--- config.mk ---
export PLATFORM = ihp-sg13g2
export DESIGN_NAME = fetch_queue
export DESIGN_NICKNAME = d
export VERILOG_FILES = /design/src/rtl/fetch_queue.sv
export SDC_FILE = /design/constraint.sdc
export NUM_CORES = 1
export LEC_CHECK = 0
export BUFFER_PORTS_ARGS = -buffer_cell sg13g2_buf_4
export CORE_MARGIN = 20
export CORE_UTILIZATION = 55
export CTS_BUF_LIST = sg13g2_buf_8
export DETAILED_ROUTE_END_ITERATION = 16
export PLACE_DENSITY = 0.76
export SLEW_MARGIN = 20
export SYNTH_ARGS = -nofsm -noshare
export SYNTH_HDL_FRONTEND = slang
export SYNTH_SLANG_ARGS = --single-unit
--- constraint.sdc ---
create_clock -name clk -period 1.4 [get_ports clk]
set_input_delay 0.14 -clock clk [delete_from_list [all_inputs] [get_ports clk]]
set_output_delay 0.14 -clock clk [all_outputs]
set_load 0.03 [all_outputs]
--- src/rtl/fetch_queue.sv ---
// rtl/fetch_queue.sv - WISC-15 instruction fetch stage: PC, I-mem issue, tagged FIFO to decode (optional macro FETCH_BYPASS_EN)
module fetch_queue #(
    parameter int DEPTH  = 4,
    parameter int ADDR_W = 16
) (
    input  logic              clk,
    input  logic              rst,
    output logic [ADDR_W-1:0] im_addr,
    output logic              im_rd_en,
    input  logic [15:0]       im_instr,
    input  logic              redirect,
    input  logic [ADDR_W-1:0] redirect_pc,
    input  logic              halt,
    output logic [15:0]       instr_out,
    output logic [ADDR_W-1:0] instr_pc,
    output logic              instr_valid,
    input  logic              instr_ready,
    output logic              halted
);

    localparam int PTR_W = (DEPTH > 1) ? $clog2(DEPTH) : 1;
    localparam int CNT_W = PTR_W + 1;

    typedef enum logic {
        S_RUN    = 1'b0,
        S_HALTED = 1'b1
    } state_t;

    state_t            r_state;
    logic              r_halted;
    logic [ADDR_W-1:0] r_fetch_pc;
    logic [ADDR_W-1:0] r_pend_pc;
    logic              r_pending;

    logic [15:0]       r_mem_instr [DEPTH];
    logic [ADDR_W-1:0] r_mem_pc    [DEPTH];
    logic [PTR_W-1:0]  r_rd_ptr;
    logic [PTR_W-1:0]  r_wr_ptr;
    logic [CNT_W-1:0]  r_count;

    logic              w_run;
    logic              w_flush;
    logic              w_issue;
    logic              w_resp;
    logic              w_empty;
    logic              w_push;
    logic              w_pop;
    logic [CNT_W-1:0]  w_occ;
`ifdef FETCH_BYPASS_EN
    logic              w_byp;
`endif

    // Slots already committed = buffered entries plus the one response in flight;
    // issuing only while this is below DEPTH means a push never meets a full FIFO.
    assign w_run   = (r_state == S_RUN);
    assign w_flush = w_run & (redirect | halt);
    assign w_occ   = r_count + CNT_W'(r_pending);
    assign w_issue = !rst & w_run & !halt & (redirect | (w_occ < CNT_W'(DEPTH)));
    assign w_resp  = r_pending & !w_flush;
    assign w_empty = (r_count == '0);

    assign im_addr  = redirect ? redirect_pc : r_fetch_pc;
    assign im_rd_en = w_issue;
    assign halted   = r_halted;

`ifdef FETCH_BYPASS_EN
    // A response landing on an empty FIFO goes straight to decode.
    assign w_byp  = !rst & w_resp & w_empty;
    assign w_push = w_resp & !(w_byp & instr_ready);
    assign w_pop  = instr_valid & instr_ready & !w_flush & !w_byp;
`else
    assign w_push = w_resp;
    assign w_pop  = instr_valid & instr_ready & !w_flush;
`endif

    // Head presentation: FIFO head register, overridden by the bypass path when enabled.
    always_comb begin
        instr_valid = !w_empty;
        instr_out   = r_mem_instr[r_rd_ptr];
        instr_pc    = r_mem_pc[r_rd_ptr];
`ifdef FETCH_BYPASS_EN
        if (w_byp) begin
            instr_valid = 1'b1;
            instr_out   = im_instr;
            instr_pc    = r_pend_pc;
        end
`endif
    end

    // Run/halt state machine plus fetch PC and in-flight request tracking.
    always_ff @(posedge clk) begin
        if (rst) begin
            r_state    <= S_RUN;
            r_halted   <= 1'b0;
            r_fetch_pc <= '0;
            r_pend_pc  <= '0;
            r_pending  <= 1'b0;
        end else begin
            case (r_state)
                S_RUN: begin
                    if (halt) begin
                        r_state   <= S_HALTED;
                        r_halted  <= 1'b1;
                        r_pending <= 1'b0;
                    end else begin
                        r_pending <= w_issue;
                        if (w_issue) begin
                            r_pend_pc  <= im_addr;
                            r_fetch_pc <= im_addr + ADDR_W'(1);
                        end
                    end
                end
                S_HALTED: begin
                    r_halted  <= 1'b1;
                    r_pending <= 1'b0;
                end
                default: begin
                    r_state   <= S_HALTED;
                    r_halted  <= 1'b1;
                    r_pending <= 1'b0;
                end
            endcase
        end
    end

    // Instruction FIFO: flushed on redirect/halt, simultaneous push and pop allowed at any fill.
    always_ff @(posedge clk) begin
        if (rst) begin
            r_rd_ptr <= '0;
            r_wr_ptr <= '0;
            r_count  <= '0;
            for (int i = 0; i < DEPTH; i++) begin
                r_mem_instr[i] <= '0;
                r_mem_pc[i]    <= '0;
            end
        end else if (w_flush) begin
            r_rd_ptr <= '0;
            r_wr_ptr <= '0;
            r_count  <= '0;
        end else begin
            if (w_push) begin
                r_mem_instr[r_wr_ptr] <= im_instr;
                r_mem_pc[r_wr_ptr]    <= r_pend_pc;
                r_wr_ptr              <= r_wr_ptr + PTR_W'(1);
            end
            if (w_pop) begin
                r_rd_ptr <= r_rd_ptr + PTR_W'(1);
            end
            case ({w_push, w_pop})
                2'b10:   r_count <= r_count + CNT_W'(1);
                2'b01:   r_count <= r_count - CNT_W'(1);
                default: r_count <= r_count;
            endcase
        end
    end

endmodule

# Yosys cells after proc, flatten, opt, wreduce, memory -nomap -nowiden
# Memory sizes are Yosys's and may differ from the RTL's. A register that Yosys moved wholly into a read port is not among the register bits.
# Index checks and enable logic that the tools add are counted.
dict set report totals {
  ff_bits 42
  latchBits 0
  ram_bits 128
  mem_bits_ro 0
  out_inout_bits 51
  wordCells 65
  n_memories 2
}
# memory depth width read_ports rd_clocked_by_memory_dff write_ports line
set mem_list {}
lappend mem_list {r_mem_instr 4 16 1 1 4 35} ;# logic [15:0] r_mem_instr [DEPTH];
lappend mem_list {r_mem_pc 4 16 1 1 4 36} ;# logic [ADDR_W-1:0] r_mem_pc [DEPTH];
dict set report classes {
  addsub 6
  n_mul 0
  n_div 0
  n_lt_le_gt_ge 1
  eq_ne 3
  shift 0
  mux 24
  n_bitwise 11
  reduce_logical 10
}
# cell count
set op_table {}
lappend op_table {{16-bit 2-to-1 mux} 3}
lappend op_table {{16-bit OR reduction} 2}
lappend op_table {{16-bit by 1-bit adder with 16-bit output (second input constant)} 1}
lappend op_table {{1-bit 2-to-1 mux} 12}
lappend op_table {{2-bit 2-to-1 mux} 6}
lappend op_table {{1-bit AND} 7}
lappend op_table {{3-bit case mux with 2 select lines} 1}
lappend op_table {{2-bit by 1-bit adder with 2-bit output (second input constant)} 2}
lappend op_table {{1-bit logical NOT} 4}
lappend op_table {{1-bit case mux with 2 select lines} 2}
lappend op_table {{3-bit by 1-bit adder with 3-bit output} 1}
lappend op_table {{3-bit by 1-bit adder with 3-bit output (second input constant)} 1}
lappend op_table {{3-bit logical NOT} 1}
lappend op_table {{3-bit less-than comparator (second input constant)} 1}
lappend op_table {{3-bit AND reduction} 1}
lappend op_table {{3-bit by 1-bit subtractor with 3-bit output (second input constant)} 1}
lappend op_table {{2-bit by 1-bit equality test with 1-bit output (second input constant)} 1}
lappend op_table {{2-bit equality test (second input constant)} 1}
lappend op_table {{2-bit inequality test (second input constant)} 1}
lappend op_table {{1-bit inverter} 2}
lappend op_table {{1-bit OR} 2}
lappend op_table {{2-bit nonzero test} 1}
lappend op_table {{2-bit OR reduction} 1}

# Longest topological paths before layout
# Gate-level depths: netlist of the first run.
dict set report logic_depth {
  ltp_word 10
  depth_mapped 10
}

# Worst setup path after synthesis of the first run
# Ideal clock, no wire load.
dict set report synth_timing {
  kind {in2reg}
  start {in redirect}
  end {reg r_fetch_pc[15]}
  setup_ps 120
  arrival_ps 1111
  t_required_ps 1280
  setup_slack_ps 168
  cell_stages 8
  path_cell_list {buf_16 -> buf_16 -> mux2_1 -> nand2_1 -> or4_1 -> buf_1 -> or4_1 -> nand3_1}
}
dict set report synth_via {
  word_cells_on_any_way 5
}
# item line
set synth_rtl {}
lappend synth_rtl {{start: declaration} 11} ;# input logic redirect,
lappend synth_rtl {{16-bit 2-to-1 mux} 62} ;# assign im_addr = redirect ? redirect_pc : r_fetch_pc;
lappend synth_rtl {{named net im_addr[9]} 8} ;# output logic [ADDR_W-1:0] im_addr,
lappend synth_rtl {{16-bit by 1-bit adder with 16-bit output} 109} ;# r_fetch_pc <= im_addr + ADDR_W'(1);
lappend synth_rtl {{end signal: assignment} 109}
lappend synth_rtl {{end: declaration} 31} ;# logic [ADDR_W-1:0] r_fetch_pc;
# The timed path passes the listed nets, and every way through them passes these cells.
# A chain may end at the register's enable or synchronous reset.

==> PnR_summary.wiki, run 1 <==
{| class="wikitable"
! Metric !! Value
|-
| Run status || finished, violations left
|-
| Failing checks || max-fanout violations
|-
| Unique masters post-synth || 38
|-
| TNS Setup || 0 ns
|-
| Area post-placement || 18,210 um^2
|-
| Length of the first detailed-routing pass in iterations || 4
|-
| H-tree level count || 5
|-
| First DRT Iteration DRCs || 282
|-
| Post-place setup slack || 0.01598 ns
|-
| TritonCTS clock tree || built
|-
| Clock transition at path regs || 0.03 ns
|-
| Routed length on Metal2 || 15.59 mm
|-
| Root buf cell || sg13g2_buf_8
|-
| Part of the total power dissipated in the clock network || 35.4%
|-
| Buffer depth of the longest clock path || 3
|-
| I/O pin cnt || 88
|-
| Final hold violation count || 0
|-
| Metal4 Wirelength || 567 um
|-
| Final standard cell utilization of the core || 72.67%
|-
| Number of placement rows || 43
|-
| Part of the power in registers || 59.2%
|-
| CP max FO || 7
|-
| Average wire per standard cell || 23.86 um
|-
| Maximum achievable frequency || 741.4 MHz
|-
| Post-synthesis sequential area ratio || 54.07%
|-
| Most area-consuming cells after synthesis || sg13g2_dfrbpq_1, sg13g2_nand2_1, sg13g2_mux4_1, sg13g2_o21ai_1, sg13g2_mux2_1
|-
| Layout net count || 1,235
|-
| All-Layer GR Usage || 8.979%
|-
| Headroom to the max-slew limit || 81.16%
|-
| Fraction of layout instances using a drive strength above 1 || 15.73%
|-
| Cell count after synthesis || 837
|-
| Via count of the first global-routing pass || 6,941
|-
| Final period demand of the worst path || 1.349 ns
|-
| Combined area of all synthesized cells || 15,580 um^2
|-
| Initial standard-cell utilization of the core || 57.07%
|-
| Critical Path RT || 1.56 ns
|-
| Cell accounting for the most synthesized area || sg13g2_dfrbpq_1
|-
| Horizontal die dimension || 208.3 um
|-
| Area inside the core boundary || 27,310 um^2
|-
| Critical Path Start Type || flip-flop
|-
| Ys flop type || sg13g2_dfrbpq_1
|-
| Combinational share of power || 5.4%
|-
| Max IR drop VDD || 13.43 mV
|-
| #FFs+latches synth || 172
|-
| Number of max-slew violations in the final report || 0
|-
| Pin count of the biggest net entering global routing || 17
|-
| Average instance area after synthesis || 18.62 um^2
|-
| Setup Viol. Count Final || 0
|-
| Static leakage || 0.5998 uW
|-
| Cell internal power dissipation || 9611 uW
|-
| Worst-Skew Late Latency || 0.31 ns
|-
| Metal3 wire length || 12.65 mm
|-
| Max-fanout violation count || 1
|-
| Sw Share || 16.34%
|-
| Net Sw Power || 1877 uW
|-
| Final routed wirelength across all metal layers || 28.82 mm
|-
| Initial antenna violation count || 0
|-
| Sort of element at the end of the critical path || flip-flop
|-
| Clk sinks || 172
|-
| Total Die Area || 43,400 um^2
|-
| Max-capacitance violation count || 0
|-
| Tapcells inserted || 0
|-
| Wire length of the first global-routing pass || 45.11 mm
|-
| Antenna diode count || 0
|-
| Die Ht || 208.3 um
|-
| Tightest Hold Check Type || primary input to flip-flop
|-
| Post-route design area || 19,840 um^2
|-
| Total power divided by cell area || 579.0 nW/um^2
|-
| Post-synth top area share || 54.07%
|-
| Number of buffers added on ports || 87
|-
| Weighted congestion reported at the end of routability-driven placement || 0.5167
|-
| Least-Margin Pin Slew || 0.4723 ns
|-
| Number of DRC violations after detailed routing || 0
|-
| Overall Power || 11,490 uW
|-
| Layout overhead on the synthesized area || 27.34%
|-
| Clock Skew || 0.006438 ns
|-
| WS Path Type || flip-flop to flip-flop
|-
| Clock buffers created by TritonCTS || 49
|-
| Post-DP HPWL || 21.22 mm
|-
| Critical path data arrival time || 1.51 ns
|-
| Via count || 6,592
|-
| Syn. warnings || 1
|-
| Antenna Nets Post-Route || 0
|-
| Routed vias/inst || 5.457
|-
| Post-layout worst setup margin || 0.05120 ns
|-
| Fraction of the cycle the final worst path needs || 96.34%
|-
| Total gr overflow || 0
|}
-- sequential cells by signal (all words and copies together) (netlist names), 2 cells and up, named ones only --
| register | cells |
|---|---|
| r_mem_pc | 64 |
| r_rd_ptr | 2 |
| r_fetch_pc | 16 |
| r_mem_instr | 64 |
| r_count | 3 |
| r_pend_pc | 16 |
| r_wr_ptr | 2 |
-- power by group through the flow --
stage	Combinational (uW)	Sequential, uW	Clock, uW
floorplan	368	6840	0
global placement	559	6860	0
detailed placement	565	6860	0
CTS	600	6800	4100
global route	672	6800	4320
finish	618	6800	4070
-- cell usage in the layout, fill, tap and decap left out, types with 32 or more instances in the layout --
cell type,n
sg13g2_buf_4,94
sg13g2_mux2_1,41
sg13g2_dfrbpq_1,169
sg13g2_inv_1,58
sg13g2_buf_1,65
sg13g2_buf_8,58
sg13g2_nor2b_1,42
sg13g2_mux4_1,32
sg13g2_o21ai_1,123
sg13g2_nand2_1,180
sg13g2_tiehi,172
-- final timing paths --
check,from,end,slack [ns],depth (start not counted)
worst max-delay path,r_pending,r_mem_instr[3][2],0.05,6
worst max register to register,r_pending,r_mem_instr[3][2],0.05,6
worst min-delay path,halt,r_state,0.07,3
worst min register to register,r_mem_instr[2][5],r_mem_instr[2][5],0.29,2
-- layer usage --
metal   vias to the layer above  track usage [%]  part of all wire (%)
Metal1                     3541                -                     -
Metal2                     2943            22.33                    54
Metal3                      103            14.43                    44
Metal4                        5                0                   2.0
Metal5                        -                0                 0.080
-- Yosys cell counts, types with 4 or more instances --
cell type,count
sg13g2_a21oi_1,10
sg13g2_buf_1,29
sg13g2_nand4_1,4
sg13g2_nand2_1,180
sg13g2_mux2_1,42
sg13g2_dfrbpq_1,172
sg13g2_buf_2,22
sg13g2_buf_4,12
sg13g2_xnor2_1,12
sg13g2_nor2_1,25
sg13g2_nor2b_1,42
sg13g2_a21o_1,6
sg13g2_nor3_1,8
sg13g2_o21ai_1,123
sg13g2_xor2_1,4
sg13g2_nor4_1,6
sg13g2_inv_1,46
sg13g2_mux4_1,32
sg13g2_nand3_1,25
sg13g2_and2_1,4
-- critical path: stages (launching register included) --
cell and delay (ns):
sg13g2_dfrbpq_2 0.20, sg13g2_buf_8 0.08, sg13g2_nand3_1 0.14, sg13g2_nor4_2 0.41, sg13g2_buf_4 0.25, sg13g2_nand2_1 0.07, sg13g2_o21ai_1 0.06
-- layout make-up --
class	count	area [um^2]
inverter	48	268.5
timing repair buffer	206	2509
tie	172	1248
clock buffer	49	1156
fill	1205	7463
clock inverter	12	65.32
sequential	172	8432
multi-input combinational	549	6165
-- kinds of logic after synthesis --
| kind of cell | Yosys count | synth area share (%) |
|---|---|---|
| xor+xnor | 16 | 1.490 |
| buf+inv | 115 | 6.334 |
| other cells | 1 | 0.04657 |
| mux | 76 | 12.97 |
| flops | 172 | 54.07 |
| compound gates | 145 | 8.720 |
| simple gates | 312 | 16.37 |
-- metrics by stage --
stage	instances	hold WS [ns]
6_report	1208	0.07249
5_1_grt	1208	0.05443
4_1_cts	1197	0.06170
3_5_place_dp	1119	0.2842
3_3_place_gp	1119	0.2805
2_1_floorplan	1008	0.2356
-- timing repair --
action	in CTS	in global routing
setup endpoints to repair	9	24
hold buffers	16	0
pin swaps	2	2
setup buffers	1	11
hold endpoints to repair	34	0
resized for setup	8	6
cloned	0	0
(Power assumes the default switching activity.)
==> run 2, diff against run 1 <==
Settings changed: CTS_CLUSTER_SIZE set to 6.
Clock period 1.4 ns to 1.6 ns, I/O delays scaled along.
==> run 2 against run 1 <==
Against the previous run: the run still ends with max-fanout violations unresolved; largest power group unchanged; largest cell class unchanged; critical endpoint is now instr_pc[9]; clock skew fell by 0.00069 ns; critical path depth fell by 3; hold slack got worse by 0.048 ns; non-clock buffer count fell by 28.
==> PnR_summary.wiki, run 2 (synthesis results as in run 1) <==
{| class="wikitable"
! Metric !! Value
|-
| R2R depth || 7 (was 6)
|-
| TritonCTS clock tree || built (unchanged)
|-
| Largest registers || r_mem_instr x64, r_mem_pc x64 (unchanged)
|-
| I/O pin cnt || 88 (unchanged)
|-
| Antenna Nets Post-Route || 0 (unchanged)
|-
| Total gr overflow || 0 (unchanged)
|-
| Clock buffers created by TritonCTS || 49 (unchanged)
|-
| Critical path data arrival time || 1.33 ns (was 1.51 ns)
|-
| Least-Margin Pin Slew || 0.4834 ns (was 0.4723 ns)
|-
| Routed vias/inst || 5.373 (was 5.457)
|-
| Clock transition at path regs || 0.03 ns (about the same)
|-
| Number of max-slew violations in the final report || 0 (unchanged)
|-
| Total power divided by cell area || 515.7 nW/um^2 (was 579.0 nW/um^2)
|-
| Hold endpoint || r_mem_instr[2][0] (was r_state)
|-
| Antenna diode count || 0 (unchanged)
|-
| Register-to-register setup slack || 0.24 ns (was 0.05 ns)
|-
| Root buf cell || sg13g2_buf_8 (unchanged)
|-
| Final routed wirelength across all metal layers || 27.95 mm (was 28.82 mm)
|-
| Gr busiest metal || Metal2 (unchanged)
|-
| Sort of element at the end of the critical path || output pin (was flip-flop)
|-
| Highest-count cells in the layout ignoring fill and taps || sg13g2_nand2_1, sg13g2_tiehi, sg13g2_dfrbpq_1, sg13g2_o21ai_1, sg13g2_buf_4 (unchanged)
|-
| Total Die Area || 43,400 um^2 (unchanged)
|-
| Max-capacitance violation count || 0 (unchanged)
|-
| Area inside the core boundary || 27,310 um^2 (unchanged)
|-
| Beginning of the worst register-to-register path || r_count[1] (was r_pending)
|-
| WS Path Type || flip-flop to output pin (was flip-flop to flip-flop)
|-
| Initial standard-cell utilization of the core || 57.07% (unchanged)
|-
| Max IR drop VDD || 8.862 mV (was 13.43 mV)
|-
| Net Sw Power || 1610 uW (was 1877 uW)
|-
| Count of filler cells inserted in the layout || 1,245 (was 1,205)
|-
| Pin count of the biggest net entering global routing || 17 (unchanged)
|-
| First DRT Iteration DRCs || 278 (was 282)
|-
| Final hold violation count || 0 (unchanged)
|-
| Clock Skew || 0.005748 ns (was 0.006438 ns)
|-
| Number of DRC violations after detailed routing || 0 (unchanged)
|-
| Static leakage || 0.6141 uW (was 0.5998 uW)
|-
| Combinational share of power || 5.0% (was 5.4%)
|-
| Setup Viol. Count Final || 0 (unchanged)
|-
| Fraction of the cycle the final worst path needs || 93.42%
|-
| Fraction of layout instances using a drive strength above 1 || 14.49% (was 15.73%)
|-
| Die Ht || 208.3 um (unchanged)
|-
| Number of instances in the placed design || 1,116 (was 1,119)
|-
| Max-fanout violation count || 1 (unchanged)
|-
| All-Layer GR Usage || 8.818% (was 8.979%)
|-
| Run status || finished, violations left (unchanged)
|-
| Most common library cell in the layout ignoring fill and taps || sg13g2_nand2_1 (unchanged)
|-
| H-tree level count || 5 (unchanged)
|-
| Cell internal power dissipation || 8381 uW (was 9611 uW)
|-
| Min-delay src || im_instr[0] (was halt)
|-
| Length of the first detailed-routing pass in iterations || 6 (was 4)
|-
| Failing checks || max-fanout violations (unchanged)
|-
| Horizontal die dimension || 208.3 um (unchanged)
|-
| Via count of the first global-routing pass || 6,958 (was 6,941)
|-
| Global-route track usage on Metal2 || 21.07% (was 22.33%)
|-
| Layout net count || 1,207 (was 1,235)
|-
| CP max FO || 8 (was 7)
|-
| Weighted congestion reported at the end of routability-driven placement || 0.5155 (was 0.5167)
|-
| Average wire per standard cell || 23.69 um (was 23.86 um)
|-
| Clk sinks || 172 (unchanged)
|-
| Critical Path RT || 1.44 ns (was 1.56 ns)
|-
| Tightest Hold Check Type || primary input to flip-flop (unchanged)
|-
| Part of the total power dissipated in the clock network || 35.4% (about the same)
|-
| Headroom to the max-slew limit || 80.72% (was 81.16%)
|-
| Layout overhead on the synthesized area || 24.32% (was 27.34%)
|-
| Post-DP HPWL || 21.41 mm (was 21.22 mm)
|-
| Number of buffers added on ports || 87 (unchanged)
|-
| Sw Share || 16.11% (was 16.34%)
|-
| Worst-Skew Late Latency || 0.31 ns (about the same)
|-
| TNS Setup || 0 ns (unchanged)
|-
| Non-filler cells in the finished layout || 1,180 (was 1,208)
|-
| Number of placement rows || 43 (unchanged)
|-
| Setup repair after global routing missed its margin || false
|-
| Worst hold slack || 0.02498 ns (was 0.07249 ns)
|-
| Metal3 Use GR || 14.81% (was 14.43%)
|-
| Maximum achievable frequency || 669.0 MHz
|-
| Part of the power in registers || 59.6% (was 59.2%)
|-
| Via count || 6,340 (was 6,592)
|-
| Terminus of the critical flop-to-flop path || r_pend_pc[2] (was r_mem_instr[3][2])
|-
| Metal4 layer usage reported by global route || 0.03101% (was 0%)
|-
| Initial antenna violation count || 0 (unchanged)
|-
| Tapcells inserted || 0 (unchanged)
|-
| Wire length of the first global-routing pass || 44.50 mm (was 45.11 mm)
|-
| Final period demand of the worst path || 1.495 ns
|-
| Critical Path Start Type || flip-flop (unchanged)
|-
| Cell count of the worst hold path || 3 (unchanged)
|-
| Buffer depth of the longest clock path || 3 (unchanged)
|}
-- run 2: area by class of cell --
| cell class | instances | area (um^2) | share of cell area [%] |
|---|---|---|---|
| clock buffers | 49 | 1156 | 5.966 |
| clock inverters | 12 | 65.32 | 0.3371 |
| inverters | 48 | 264.9 | 1.367 |
| multi-input cells | 549 | 6165 | 31.82 |
| flip-flops and latches | 172 | 8430 | 43.51 |
| tie cells | 172 | 1248 | 6.443 |
| repair buffers | 178 | 2045 | 10.55 |
-- run 2: critical path: stages (launching register included) --
cell and delay [ns]:
sg13g2_dfrbpq_1 0.36, sg13g2_buf_2 0.28, sg13g2_mux4_1 0.28, sg13g2_buf_4 0.10
-- run 2: power by group through the flow --
stage | Combinational (uW) | Sequential (uW) | Clock [uW]
after floorplan | 322 | 5980 | 0
after global placement | 484 | 6000 | 0
after detailed placement | 488 | 6000 | 0
after CTS | 491 | 5950 | 3580
after global routing | 544 | 5950 | 3780
final | 498 | 5950 | 3540
-- run 2: metrics by stage --
| stage | worst slack, ns | util (%) | cell area, um^2 | total power [uW] |
|---|---|---|---|---|
| after floorplan | 0.3483 | - | 16820 | 6305 |
| after global placement | 0.2203 | 66.28 | 18100 | 6484 |
| after detailed placement | 0.1734 | 66.28 | 18100 | 6489 |
| after CTS | 0.02307 | 70.76 | 19320 | 10030 |
| after global routing | 0.004750 | 70.95 | 19370 | 10280 |
| final | 0.1053 | 70.95 | 19370 | 9991 |
-- run 2: worst max-delay path by stage --
| stage | to | slack [ns] |
|---|---|---|
| after detailed placement | r_fetch_pc[15] | 0.17 |
| after CTS | im_rd_en | 0.02 |
| after global routing | instr_pc[9] | 0.005 |
| final | instr_pc[9] | 0.11 |
| after floorplan | r_fetch_pc[15] | 0.35 |
| after global placement | r_mem_pc[3][7] | 0.22 |
-- run 2: per-layer routing --
layer   wire length, um  vias up
Metal5                0        -
Metal1                -     3486
Metal3            12760       78
Metal2            14750     2776
Metal4              439        0
-- run 2: repair_timing --
item,CTS,global route
resized for setup,2,5
hold buffers,0,1
pin swaps,0,2
hold endpoints to repair,0,1
setup buffers,0,2
endpoints found under the setup margin,1,3
==> run 3, diff against run 2 <==
==> constraint.sdc (replaced) <==
create_clock -name clk -period 1.6 [get_ports clk]
set_input_delay 0.24 -clock clk [delete_from_list [all_inputs] [get_ports clk]]
set_output_delay 0.24 -clock clk [all_outputs]
set_load 0.03 [all_outputs]
==> run 3 against run 2 <==
Against the previous run: the run still ends with max-fanout violations unresolved; cell area increased by 0.47%; die area unchanged; cell count increased by 0.59%; critical endpoint is now im_rd_en; sequential power about the same.
==> PnR_summary.wiki, run 3 (synthesis results as in run 1) <==
{| class="wikitable"
! Metric !! Value
|-
| Number of buffers added on ports || 87 (unchanged)
|-
| Tightest Hold Check Type || primary input to flip-flop (unchanged)
|-
| Count of filler cells inserted in the layout || 1,229 (was 1,245)
|-
| Net Sw Power || 1637 uW (was 1610 uW)
|-
| Sort of element at the end of the critical path || output pin (unchanged)
|-
| Root buf cell || sg13g2_buf_8 (unchanged)
|-
| Run status || finished, violations left (unchanged)
|-
| Headroom to the max-slew limit || 88.33% (was 80.72%)
|-
| Initial standard-cell utilization of the core || 57.07% (unchanged)
|-
| Setup Viol. Count Final || 0 (unchanged)
|-
| Clock buffers created by TritonCTS || 49 (unchanged)
|-
| Initial antenna violation count || 0 (unchanged)
|-
| Final routed wirelength across all metal layers || 27.91 mm (was 27.95 mm)
|-
| Largest registers || r_mem_instr x64, r_mem_pc x64 (unchanged)
|-
| Wire length of the first global-routing pass || 44.06 mm (was 44.50 mm)
|-
| Average wire per standard cell || 23.52 um (was 23.69 um)
|-
| Cell-by-cell trace of the critical path || nand3_1, mux2_2, or2_2, inv_2, buf_4, buf_4 (was buf_2, mux4_1, buf_4)
|-
| Via count || 6,295 (was 6,340)
|-
| TritonCTS clock tree || built (unchanged)
|-
| Tapcells inserted || 0 (unchanged)
|-
| Sw Share || 16.33% (was 16.11%)
|-
| Max-capacitance violation count || 0 (unchanged)
|-
| Max IR drop VDD || 10.31 mV (was 8.862 mV)
|-
| Clock Skew || 0.007743 ns (was 0.005748 ns)
|-
| First DRT Iteration DRCs || 212 (was 278)
|-
| Clk sinks || 172 (unchanged)
|-
| Slowest cell on crit path || sg13g2_dfrbpq_2 (was sg13g2_dfrbpq_1)
|-
| TNS Setup || 0 ns (unchanged)
|-
| Critical Path Most Common Cell || sg13g2_buf_4
|-
| Final hold violation count || 0 (unchanged)
|-
| Max-fanout violation count || 1 (unchanged)
|-
| H-tree level count || 5 (unchanged)
|-
| Number of instances in the placed design || 1,123 (was 1,116)
|-
| Combinational share of power || 5.0% (about the same)
|-
| Number of DRC violations after detailed routing || 0 (unchanged)
|-
| Most common library cell in the layout ignoring fill and taps || sg13g2_nand2_1 (unchanged)
|-
| Non-filler cells in the finished layout || 1,187 (was 1,180)
|-
| Critical Path Start Type || flip-flop (unchanged)
|-
| Worst-Skew Late Latency || 0.31 ns (about the same)
|-
| Beginning of the worst register-to-register path || r_count[1] (unchanged)
|-
| Pin count of the biggest net entering global routing || 17 (unchanged)
|-
| All-Layer GR Usage || 8.811% (was 8.818%)
|-
| Layout overhead on the synthesized area || 24.90% (was 24.32%)
|-
| Antenna Nets Post-Route || 0 (unchanged)
|-
| Min-delay src || im_instr[11] (was im_instr[0])
|-
| Total Die Area || 43,400 um^2 (unchanged)
|-
| I/O pin cnt || 88 (unchanged)
|-
| Buffer depth of the longest clock path || 3 (unchanged)
|-
| Die Ht || 208.3 um (unchanged)
|-
| Antenna diode count || 0 (unchanged)
|-
| Total power divided by cell area || 515.0 nW/um^2 (was 515.7 nW/um^2)
|-
| Final period demand of the worst path || 1.488 ns (was 1.495 ns)
|-
| Number of placement rows || 43 (unchanged)
|-
| CP max FO || 6 (was 8)
|-
| WS Path Type || flip-flop to output pin (unchanged)
|-
| Weighted congestion reported at the end of routability-driven placement || 0.5145 (was 0.5155)
|-
| Part of the total power dissipated in the clock network || 35.6% (was 35.4%)
|-
| Post-DP HPWL || 21.50 mm (was 21.41 mm)
|-
| Via count of the first global-routing pass || 6,760 (was 6,958)
|-
| Critical Path RT || 1.36 ns (was 1.44 ns)
|-
| Fraction of layout instances using a drive strength above 1 || 14.91% (was 14.49%)
|-
| Kind of cell with the highest combined delay on the critical path || buffers and inverters (unchanged)
|-
| Highest-count cells in the layout ignoring fill and taps || sg13g2_nand2_1, sg13g2_tiehi, sg13g2_dfrbpq_1, sg13g2_o21ai_1, sg13g2_buf_4 (unchanged)
|-
| Failing checks || max-fanout violations (unchanged)
|-
| Startpoint of the most critical setup path || r_count[1]
|-
| Critical path data arrival time || 1.25 ns (was 1.33 ns)
|-
| Area inside the core boundary || 27,310 um^2 (unchanged)
|-
| Length of the first detailed-routing pass in iterations || 4 (was 6)
|-
| Layout net count || 1,214 (was 1,207)
|-
| Number of max-slew violations in the final report || 0 (unchanged)
|-
| Routed vias/inst || 5.303 (was 5.373)
|-
| Horizontal die dimension || 208.3 um (unchanged)
|-
| Total gr overflow || 0 (unchanged)
|-
| Setup repair after global routing missed its margin || false (unchanged)
|-
| Buf+Inv Stages, Crit Path || 3 (was 2)
|-
| Delay of the slowest cell on the worst path || 0.21 ns (was 0.36 ns)
|-
| Cell internal power dissipation || 8387 uW (was 8381 uW)
|-
| Least-Margin Pin Slew || 0.2927 ns (was 0.4834 ns)
|-
| Part of the power in registers || 59.4% (was 59.6%)
|-
| Clock transition at path regs || 0.03 ns (about the same)
|-
| Static leakage || 0.6131 uW (was 0.6141 uW)
|-
| Maximum achievable frequency || 672.2 MHz (was 669.0 MHz)
|-
| Fraction of the cycle the final worst path needs || 92.98% (was 93.42%)
|}
-- run 3: changes by cell type in the layout (fill, tap and decap cells not counted) --
cell,before,now
sg13g2_buf_2,11,13
sg13g2_buf_8,52,55
sg13g2_buf_1,70,74
sg13g2_dfrbpq_1,170,169
sg13g2_dfrbpq_2,2,3
sg13g2_or2_1,2,1
sg13g2_or2_2,0,1
sg13g2_dlygate4sd3_1,1,0
sg13g2_buf_4,93,92
-- run 3: worst paths after layout --
path,end,slack (ns),cells after the start
worst max-delay path,im_rd_en,0.11,6
worst min-delay path,r_mem_instr[3][11],0.10,3
worst max register to register,r_pend_pc[2],0.25,7
worst min register to register,r_mem_instr[2][4],0.29,2
-- run 3: power by group through the flow --
stage | registers, uW | clock network, uW | logic (uW)
floorplan | 5980 | 0 | 322
detailed placement | 6000 | 0 | 500
CTS | 5950 | 3590 | 502
finish | 5950 | 3570 | 506
global route | 5950 | 3800 | 554
global placement | 6000 | 0 | 495
-- run 3: timing repair --
action                                  in CTS  in global routing
hold buffers                                 0                  0
pin swaps                                    0                  1
cloned                                       0                  0
endpoints found under the setup margin       9                 26
setup buffers                                0                  3
resized for setup                            3                  7
-- run 3: area by class of cell --
cell class	instances	area, um^2	area share (%)
Clock buffer	49	1156	5.938
Clock inverter	12	65.32	0.3356
Inverter	48	264.9	1.361
Multi-Input combinational cell	549	6167	31.68
Sequential cell	172	8432	43.32
Tie cell	172	1248	6.413
Timing Repair Buffer	185	2132	10.95
-- run 3: per-layer routing --
layer / track usage [%] / vias up / wire length, um
Metal5: 0 / - / 0
Metal4: 0.08269 / 0 / 286
Metal3: 14.97 / 47 / 12920
Metal2: 20.78 / 2730 / 14710
Metal1: - / 3518 / -
-- run 3: stage by stage --
stage / total power, uW / setup slack (ns) / hold WS (ns) / util (%) / instance area [um^2]
after global placement: 6493 / 0.1637 / 0.2797 / 66.61 / 18190
after floorplan: 6305 / 0.2683 / 0.2658 / - / 16820
final: 10020 / 0.1123 / 0.1031 / 71.28 / 19460
after detailed placement: 6499 / 0.1432 / 0.2856 / 66.61 / 18190
after global routing: 10300 / 0.005725 / 0.07991 / 71.28 / 19460
after CTS: 10050 / -0.02000 / 0.08558 / 71.10 / 19420
-- run 3: worst min-delay path, cell delays in order --
cell and delay, ns:
sg13g2_buf_4 0.06, sg13g2_nand2_1 0.03, sg13g2_o21ai_1 0.04
